**src/rtl/req_encoder_pkg.sv**
```systemverilog
// Shared ULA definitions for the request encoder: request-line count,
// code width and the handshake FSM state type.
package req_encoder_pkg;

   localparam int unsigned N_REQ = 8;
   localparam int unsigned W_REQ = $clog2(N_REQ);

   typedef enum logic {
      IDLE = 1'b0,
      HOLD = 1'b1
   } state_e;

endpackage : req_encoder_pkg

```
**src/rtl/req_encoder_rr_select.sv**
```systemverilog
// Combinational round-robin picker over a pending set.
// Ports:
//   pend_i       - pending request set, one bit per line
//   ptr_i        - index searched first; search wraps modulo N
//   any_o        - at least one bit of pend_i is set
//   grant_o      - first set index at or after ptr_i (0 when none)
//   grant_mask_o - one-hot of grant_o, all zero when none
module req_encoder_rr_select
   import req_encoder_pkg::*;
#(
   parameter int unsigned N = N_REQ
) (
   input  logic [N-1:0]         pend_i,
   input  logic [$clog2(N)-1:0] ptr_i,
   output logic                 any_o,
   output logic [$clog2(N)-1:0] grant_o,
   output logic [N-1:0]         grant_mask_o
);

   localparam int unsigned W = $clog2(N);

   logic [W-1:0] idx;

   // N is a power of two, so W-bit addition wraps the search modulo N.
   always_comb begin
      any_o   = 1'b0;
      grant_o = '0;
      idx     = '0;
      for (int unsigned i = 0; i < N; i++) begin
         idx = ptr_i + W'(i);
         if (!any_o && pend_i[idx]) begin
            any_o   = 1'b1;
            grant_o = idx;
         end
      end
   end

   assign grant_mask_o = any_o ? (N'(1) << grant_o) : '0;

endmodule : req_encoder_rr_select

```
**src/rtl/req_encoder.sv**
```systemverilog
// Sequential N-to-log2(N) request encoder. Single-cycle strobes are merged
// into a pending set and served one at a time in round-robin order as a
// code under a valid/ready handshake.
// Ports:
//   clk   - rising-edge clock
//   rst   - synchronous active-high reset
//   E     - capture enable; S ignored when low
//   S     - request strobes, one per line
//   A     - code of the request being presented
//   valid - A holds a request
//   ready - consumer accepts A when valid is high
//   pend  - pending set, excluding the request on A
//   dup   - one-cycle pulse: strobe hit a line already pending
module req_encoder
   import req_encoder_pkg::*;
#(
   parameter int unsigned N = N_REQ
) (
   input  logic                 clk,
   input  logic                 rst,
   input  logic                 E,
   input  logic [N-1:0]         S,
   output logic [$clog2(N)-1:0] A,
   output logic                 valid,
   input  logic                 ready,
   output logic [N-1:0]         pend,
   output logic                 dup
);

   localparam int unsigned W = $clog2(N);

   state_e        state_q, state_d;
   logic [W-1:0]  a_q, a_d;
   logic          valid_q, valid_d;
   logic [N-1:0]  pend_q, pend_d;
   logic          dup_q, dup_d;
   logic [W-1:0]  ptr_q, ptr_d;

   logic          any_c;
   logic [W-1:0]  grant_c;
   logic [N-1:0]  grant_mask_c;
   logic [N-1:0]  new_c;
   logic [N-1:0]  clr_c;

   // Selection sees only the registered pending set, never same-cycle strobes.
   req_encoder_rr_select #(
      .N (N)
   ) u_rr_select (
      .pend_i       (pend_q),
      .ptr_i        (ptr_q),
      .any_o        (any_c),
      .grant_o      (grant_c),
      .grant_mask_o (grant_mask_c)
   );

   assign new_c = E ? S : '0;

   // Next-state, output and pending-set logic.
   always_comb begin
      state_d = state_q;
      a_d     = a_q;
      valid_d = valid_q;
      ptr_d   = ptr_q;
      clr_c   = '0;

      unique case (state_q)
         IDLE: begin
            if (any_c) begin
               a_d     = grant_c;
               valid_d = 1'b1;
               clr_c   = grant_mask_c;
               ptr_d   = grant_c + W'(1);
               state_d = HOLD;
            end
         end
         HOLD: begin
            if (ready) begin
               if (any_c) begin
                  a_d   = grant_c;
                  clr_c = grant_mask_c;
                  ptr_d = grant_c + W'(1);
               end else begin
                  valid_d = 1'b0;
                  state_d = IDLE;
               end
            end
         end
         default: state_d = IDLE;
      endcase

      // A new strobe wins over a grant clear on the same line.
      pend_d = (pend_q & ~clr_c) | new_c;
      dup_d  = |(new_c & pend_q);
   end

   // State registers.
   always_ff @(posedge clk) begin
      if (rst) begin
         state_q <= IDLE;
         a_q     <= '0;
         valid_q <= 1'b0;
         pend_q  <= '0;
         dup_q   <= 1'b0;
         ptr_q   <= '0;
      end else begin
         state_q <= state_d;
         a_q     <= a_d;
         valid_q <= valid_d;
         pend_q  <= pend_d;
         dup_q   <= dup_d;
         ptr_q   <= ptr_d;
      end
   end

   assign A     = a_q;
   assign valid = valid_q;
   assign pend  = pend_q;
   assign dup   = dup_q;

endmodule : req_encoder
```
**config.mk**
```make
export PLATFORM = asap7
export DESIGN_NAME = req_encoder
export DESIGN_NICKNAME = d
export VERILOG_FILES = /design/src/rtl/req_encoder_pkg.sv /design/src/rtl/req_encoder_rr_select.sv /design/src/rtl/req_encoder.sv
export SDC_FILE = /design/constraint.sdc
export NUM_CORES = 1
export LEC_CHECK = 0
export ABC_AREA = 0
export BUFFER_PORTS_ARGS = -buffer_cell BUFx4_ASAP7_75t_R
export CAP_MARGIN = 30
export CORE_ASPECT_RATIO = 0.75
export CORE_MARGIN = 0.5
export CORE_UTILIZATION = 46
export CORNER = WC
export DETAILED_ROUTE_END_ITERATION = 8
export GPL_ROUTABILITY_DRIVEN = 0
export PLACE_DENSITY = 0.67
export REMOVE_ABC_BUFFERS = 1
export SLEW_MARGIN = 20
export SYNTH_ARGS = -nofsm -noshare
export SYNTH_HDL_FRONTEND = slang
export SYNTH_SLANG_ARGS = --single-unit
```
**constraint.sdc**
```tcl
# times in ps, capacitances in fF
create_clock -name clk -period 790 [get_ports clk]
set_clock_uncertainty 15 [all_clocks]
set_input_delay 79 -clock clk [delete_from_list [all_inputs] [get_ports clk]]
set_output_delay 79 -clock clk [all_outputs]
set_load 3 [all_outputs]
```
==> summary.txt, run 1 <==
Logic synthesis
  – Top_reg_cell synth: DFFHQNx1
  – Async set-or-reset flop fraction in the synthesized netlist: 0
  – Syn avg cell area: 0.120 µm²
  – Sequential area share after synthesis: 0.188
  – Synthesized area: 26.3 µm²
  – Area leader, netlist: DFFHQNx1
  – Area share of the largest cell type after synthesis: 0.188
  – Count leader, synth: OA21x2
  – Cells after Synth: 219
  – Cell types occupying the most area after synthesis: DFFHQNx1, OA21x2, OA211x2
  – Post-synthesis cell type count: 36
  – Post-synth top cells: OA21x2, NAND2x1, OA211x2, INVx1, DFFHQNx1
  – Yosys warns: 1
  – Synthesized flop and latch total: 17

Global route
  – Grt ovf: 0
  – First-pass GRT wire length: 843 µm
  – Vias in the first global route: 1846
  – GRT Util Overall: 0.0879
  – Pin count of the biggest net entering global routing: 25

Drt
  – Vias: 2076
  – Wl on M2: 238 µm
  – Post-DRT Antenna Nets: 0
  – Vias/cell: 7.23
  – Wire length on M3: 234 µm
  – Routed len/inst: 1.82 µm
  – Drt total wl: 523 µm
  – Drt pass-1 iters: 4
  – Drt initial violations: 22
  – DRC errors left: 0
  – M4 routed WL: 41 µm

Worst setup path
  – CP Class: flip-flop to flip-flop
  – Crit Reg-Reg Startpoint: ptr_q[1]
  – Reg2reg setup slack: 33 ps
  – Worst EP arrival: 789 ps
  – Crit path launch type: flip-flop
  – R2R cell count: 11
  – CP Capture Type: flip-flop
  – Worst Path Max Fanout: 24
  – Worst Path Required: 822 ps
  – Reg-to-Reg End: pend[2]

STA
  – Worst Max-Slew Pin Slew: 157 ps
  – Setup TNS: 0 ps
  – Setup Viol. Count Final: 0
  – Slew Viols, Final: 0
  – Fin crit share: 0.959
  – Unrepaired setup endpoints after global routing: no
  – Slew HR: 0.510
  – Hold Slack: 21.5 ps
  – Max frequency: 1320 MHz
  – Final min period: 757 ps
  – Final Hold Vio Count: 0

Final layout
  – N_diodes: 0
  – NumNets Final: 252
  – Layout cell share with drive strength beyond 1: 0.490
  – Final core utilization: 0.526
  – Area grow syn2layout: 12.0%

Placed design
  – Port bufs: 24
  – DP Wirelength: 432 µm

Die
  – Die height: 7.55 µm
  – Core ar.: 56.0 µm²
  – Initial core utilization: 0.470
  – Cell Rows: 24
  – Die area: 73.4 µm²
  – Io pins: 25
  – Die width: 9.73 µm

Worst hold path
  – Hold path endpoint: pend[2]
  – Worst hold start: rst
  – Hold Crit Depth: 2
  – Class of the worst hold path: input port to flip-flop

CTS
  – Root Driver: BUFx2
  – Later-pin clock latency in the skew report: 67 ps
  – # hold bufs at CTS: 0
  – Number of H-tree levels: 1
  – Reg clk slew, reported paths: 48 ps
  – Sinks on the clock net: 17
  – CTS max path bufs: 2
  – Clock buffer count from CTS: 3
  – PostCTS Resize Cnt: 0
  – Postcts setup bufs: 0
  – CTS tree: built

Outcome
  – Outcome: completed

Power
  – Sw Ratio: 0.471
  – P_leak: 0.349 µW
  – Comb pwr share: 0.810
  – Pint: 130 µW
  – PwrDens: 8360 nW/µm²
  – Sequential power share: 0.148
  – VDD IR max: 2.16 mV
  – NetSw: 116 µW
  – Clock share of power: 0.042

Flow run
  – Reported max-cap violation count: 0
[placed cells by master, fill, tap and decap left out]
master | Yosys | final
AO221x1 | 3 | 3
AND3x1 | 6 | 6
AND4x1 | 4 | 4
AO211x2 | 1 | 1
XNOR2x2 | 6 | 6
DFFHQNx2 | 0 | 1
INVx1 | 19 | 19
AO22x1 | 4 | 4
BUFx2 | 8 | 9
NOR2x2 | 1 | 1
OR5x1 | 1 | 1
AND2x2 | 12 | 12
AND5x1 | 1 | 1
NAND2x1 | 21 | 21
AOI211x1 | 2 | 2
OR2x2 | 6 | 6
AOI21x1 | 6 | 6
OR4x1 | 2 | 2
AO32x1 | 3 | 3
AO31x2 | 4 | 4
OA21x2 | 25 | 25
BUFx3 | 2 | 1
XOR2x2 | 1 | 1
NOR3x1 | 1 | 1
OA31x2 | 4 | 4
AO21x1 | 5 | 5
OR3x1 | 16 | 16
OAI21x1 | 5 | 5
AO33x2 | 1 | 1
DFFHQNx1 | 17 | 16
AND2x4 | 1 | 1
OA211x2 | 20 | 20
NOR2x1 | 3 | 3
BUFx4 | 0 | 24
AOI22x1 | 3 | 3
OAI22x1 | 1 | 1
[how the worst max path moves through the flow]
stage,startpoint,to
CTS,ptr_q[1],pend[2]
global route,ptr_q[1],pend[2]
floorplan,ptr_q[1],pend[0]
detailed placement,ptr_q[1],pend[6]
global placement,ptr_q[1],pend[6]
finish,ptr_q[1],pend[2]
[registers in the layout (all words and copies together) (netlist names)]
signal	flops
pend	8
state_q	1
ptr_q	3
A	3
valid	1
dup	1
[stage by stage]
step	setup WS [ps]	power (µW)	instances	area, µm²
after floorplan	1.71	206	205	24.8
after global placement	44.1	237	283	29.2
after detailed placement	48.0	236	283	29.2
after CTS	39.0	246	287	29.5
after global routing	13.0	255	287	29.5
final	32.6	246	287	29.5
[power groups by stage]
stage          clock, µW  combinational, µW  sequential (µW)
6_report            10.4                199             36.4
5_1_grt             10.8                208             36.9
4_1_cts             10.5                199             36.4
3_5_place_dp           0                198             37.3
3_3_place_gp           0                200             37.2
2_1_floorplan          0                167             38.3
[layout make-up]
class                   instances  area [µm²]
multi-input cells             169        19.1
inverters                      19       0.831
well taps                      48        1.40
clock buffers                   4       0.292
repair buffers                 30        2.90
flip-flops and latches         17        4.97
fillers                       309        26.5
[cell families after synthesis]
| family | Yosys count | synth area share |
|---|---|---|
| buffers and inverters | 33 | 0.0870 |
| AND/OR/NAND/NOR | 75 | 0.262 |
| XOR/XNOR | 7 | 0.0427 |
| AO/OA/AOI/OAI | 87 | 0.420 |
| flip-flops | 17 | 0.188 |
[layer usage]
| layer | part of all wire | vias to the layer above | global-route usage |
|---|---|---|---|
| M4 | 0.078 | 16 | 0.0147 |
| M1 | - | 845 | - |
| M2 | 0.46 | 1098 | 0.230 |
| M3 | 0.45 | 117 | 0.163 |
| M5 | 0.017 | 0 | 0.0158 |
| M7 | 0 | - | 0 |
| M6 | 0 | 0 | 0 |
[worst max-delay path: stages, from the launching register on]
cell and delay, ps:
DFFHQNx2 163, BUFx3 63, NAND2x1 22, OA211x2 53, OR3x1 57, AOI211x1 49, AND5x1 52, AO32x1 46
OR4x1 103, BUFx2 60, AO31x2 31, AOI21x1 16
No activity file was read; power rests on OpenSTA's default activity.
==> run 2, diff against run 1 <==
REMOVE_ABC_BUFFERS = unset   (was 1)
==> run 2 against run 1 <==
Compared with the run above: flip-flop and latch count unchanged; non-clock buffer count decreased by 1; final area about the same; worst setup slack improved by 17 ps; critical path type unchanged; worst hold slack improved by 0.81 ps; critical endpoint unchanged.
==> summary.txt, run 2 (same netlist as run 1, synthesis figures left out) <==
Outcome
  – Outcome: completed

CTS
  – Sinks on the clock net: 17 (unchanged)
  – Clock buffer count from CTS: 3 (unchanged)
  – Postcts setup bufs: 0 (unchanged)
  – CTS tree: built
  – PostCTS Resize Cnt: 0 (unchanged)
  – CTS max path bufs: 2 (unchanged)
  – # hold bufs at CTS: 0 (unchanged)
  – Number of H-tree levels: 1 (unchanged)
  – Root Driver: BUFx2
  – Later-pin clock latency in the skew report: 68 ps (about the same)
  – Reg clk slew, reported paths: 49 ps (about the same)

STA
  – Max frequency: 1350 MHz (+2.3%)
  – Unrepaired setup endpoints after global routing: no
  – Final Hold Vio Count: 0 (unchanged)
  – Worst Max-Slew Pin Slew: 152 ps (-4.67 ps)
  – Fin crit share: 0.937 (-0.0217)
  – Slew Viols, Final: 0 (unchanged)
  – Final min period: 740 ps (-17.2 ps)
  – Slew HR: 0.525 (+0.0146)
  – Setup Viol. Count Final: 0 (unchanged)
  – Setup TNS: 0 ps (unchanged)

Power
  – PwrDens: 8410 nW/µm² (+0.61%)
  – Comb pwr share: 0.819 (+0.009)
  – Total Power: 247 µW (+0.56%)
  – Sw Ratio: 0.474 (+0.00255)
  – NetSw: 117 µW (+1.1%)
  – Pint: 130 µW (about the same)
  – P_leak: 0.350 µW (about the same)
  – Sequential power share: 0.138 (-0.010)
  – VDD IR max: 1.94 mV (-10%)
  – Clock share of power: 0.042 (about the same)

Die
  – Die area: 73.4 µm² (unchanged)
  – Io pins: 25 (unchanged)
  – Initial core utilization: 0.470 (unchanged)
  – Cell Rows: 24 (unchanged)
  – Die height: 7.55 µm (unchanged)
  – Die width: 9.73 µm (unchanged)
  – Core ar.: 56.0 µm² (unchanged)

Final layout
  – Layout cell share with drive strength beyond 1: 0.487 (-0.00214)
  – N_diodes: 0 (unchanged)
  – Fillers: 301 (-2.6%)
  – NumNets Final: 251 (-0.40%)
  – Max reg flops: 8 (unchanged)
  – Area grow syn2layout: 11.9% (about the same)
  – Most frequent cells in the layout: OA21x2, BUFx4, NAND2x1, OA211x2, INVx1
  – Most common cell after layout, fill and taps aside: OA21x2

Worst hold path
  – Class of the worst hold path: input port to flip-flop
  – Hold path endpoint: pend[7]
  – Hold Crit Depth: 2 (unchanged)
  – Worst hold start: rst

Global route
  – Vias in the first global route: 1925 (+4.3%)
  – Grt ovf: 0 (unchanged)
  – Pin count of the biggest net entering global routing: 20 (-20%)
  – First-pass GRT wire length: 889 µm (+5.5%)
  – GRT Util Overall: 0.0942 (+0.00637)

Worst setup path
  – Worst Path Required: 821 ps (about the same)
  – Worst Path Max Fanout: 19 (-21%)
  – Crit Reg-Reg Startpoint: ptr_q[1]
  – Slowest cell delay on critical path: 142 ps (-22 ps)
  – Reg-to-Reg End: pend[2]
  – CP Capture Type: flip-flop
  – R2R cell count: 11 (unchanged)
  – Crit path launch type: flip-flop
  – CP Class: flip-flop to flip-flop
  – Reg2reg setup slack: 50 ps (+17 ps)
  – Critical Path, Cell by Cell: BUFx6f -> NAND2x1 -> OA211x2 -> OR3x1 -> AOI211x1 -> AND5x1 -> AO32x1 -> OR4x1 -> BUFx2 -> AO31x2 -> AOI21x1
  – Worst EP arrival: 771 ps (-18 ps)
  – Slowest stage cell, crit path: DFFHQNx2

Drt
  – Post-DRT Antenna Nets: 0 (unchanged)
  – Vias/cell: 7.62 (+5.3%)
  – Routed len/inst: 1.91 µm (+4.6%)
  – Wire length on M3: 252 µm (+7.7%)
  – Drt initial violations: 32 (+45%)
  – Drt total wl: 545 µm (+4.2%)
  – DRC errors left: 0 (unchanged)
  – Drt pass-1 iters: 2 (-2)
  – Wl on M2: 233 µm (-2.1%)
  – Vias: 2179 (+5.0%)
  – M4 routed WL: 53 µm (+29%)

Flow run
  – Reported max-cap violation count: 0 (unchanged)

Placed design
  – DP Wirelength: 435 µm (+0.67%)
  – Port bufs: 24 (unchanged)

Logic synthesis
  – Mapped Nets: 231
-- run 2: layout make-up --
type                       count  area [µm²]  share of cell area
sequential                    17        4.97               0.169
multi-input combinational    169        19.1               0.647
clock buffer                   4       0.292             0.00991
inverter                      19       0.831              0.0282
tap                           48        1.40              0.0475
timing repair buffer          29        2.89              0.0981
-- run 2: power groups by stage --
stage	registers, µW	logic (µW)	clock network, µW
5_1_grt	34.6	211	10.9
6_report	34.2	203	10.5
3_5_place_dp	35.1	201	0
4_1_cts	34.3	202	10.4
3_3_place_gp	35.1	202	0
2_1_floorplan	33.1	186	0
-- run 2: worst max-delay path by stage --
stage / start / to / slack (ps) / cells past startpoint
after CTS: ptr_q[1] / pend[2] / 60 / 11
final: ptr_q[1] / pend[2] / 50 / 11
after global placement: ptr_q[1] / pend[2] / 74 / 11
after global routing: ptr_q[1] / pend[2] / 30 / 11
after detailed placement: ptr_q[1] / pend[2] / 68 / 11
after floorplan: ptr_q[2] / pend[1] / 149 / 10
-- run 2: metrics by stage --
stage          cell area [µm²]  setup slack [ps]  utilization  hold WS, ps  std cells
6_report                  29.4              49.8        0.526         22.3        286
5_1_grt                   29.4              30.5        0.526         20.2        286
4_1_cts                   29.4              59.8        0.526         23.5        286
3_5_place_dp              29.1              67.9        0.521         95.2        282
3_3_place_gp              29.1              74.2        0.521         94.6        282
2_1_floorplan             26.3               149            -         75.0        219
-- run 2: critical path, delay by kind of cell, from the launching register on --
family,cells,cell delay [ps]
and+or+nand+nor,4,240
AOI/OAI and AO/OA,5,195
DFF,1,142
buffers and inverters,2,119
-- run 2: layer usage --
metal  track usage  vias up  share of wire
M3           0.176      140           0.46
M1               -      843              -
M4          0.0256       14          0.097
M6               0        0              0
M5          0.0129        0         0.0092
M7               0        -              0
M2           0.240     1182           0.43
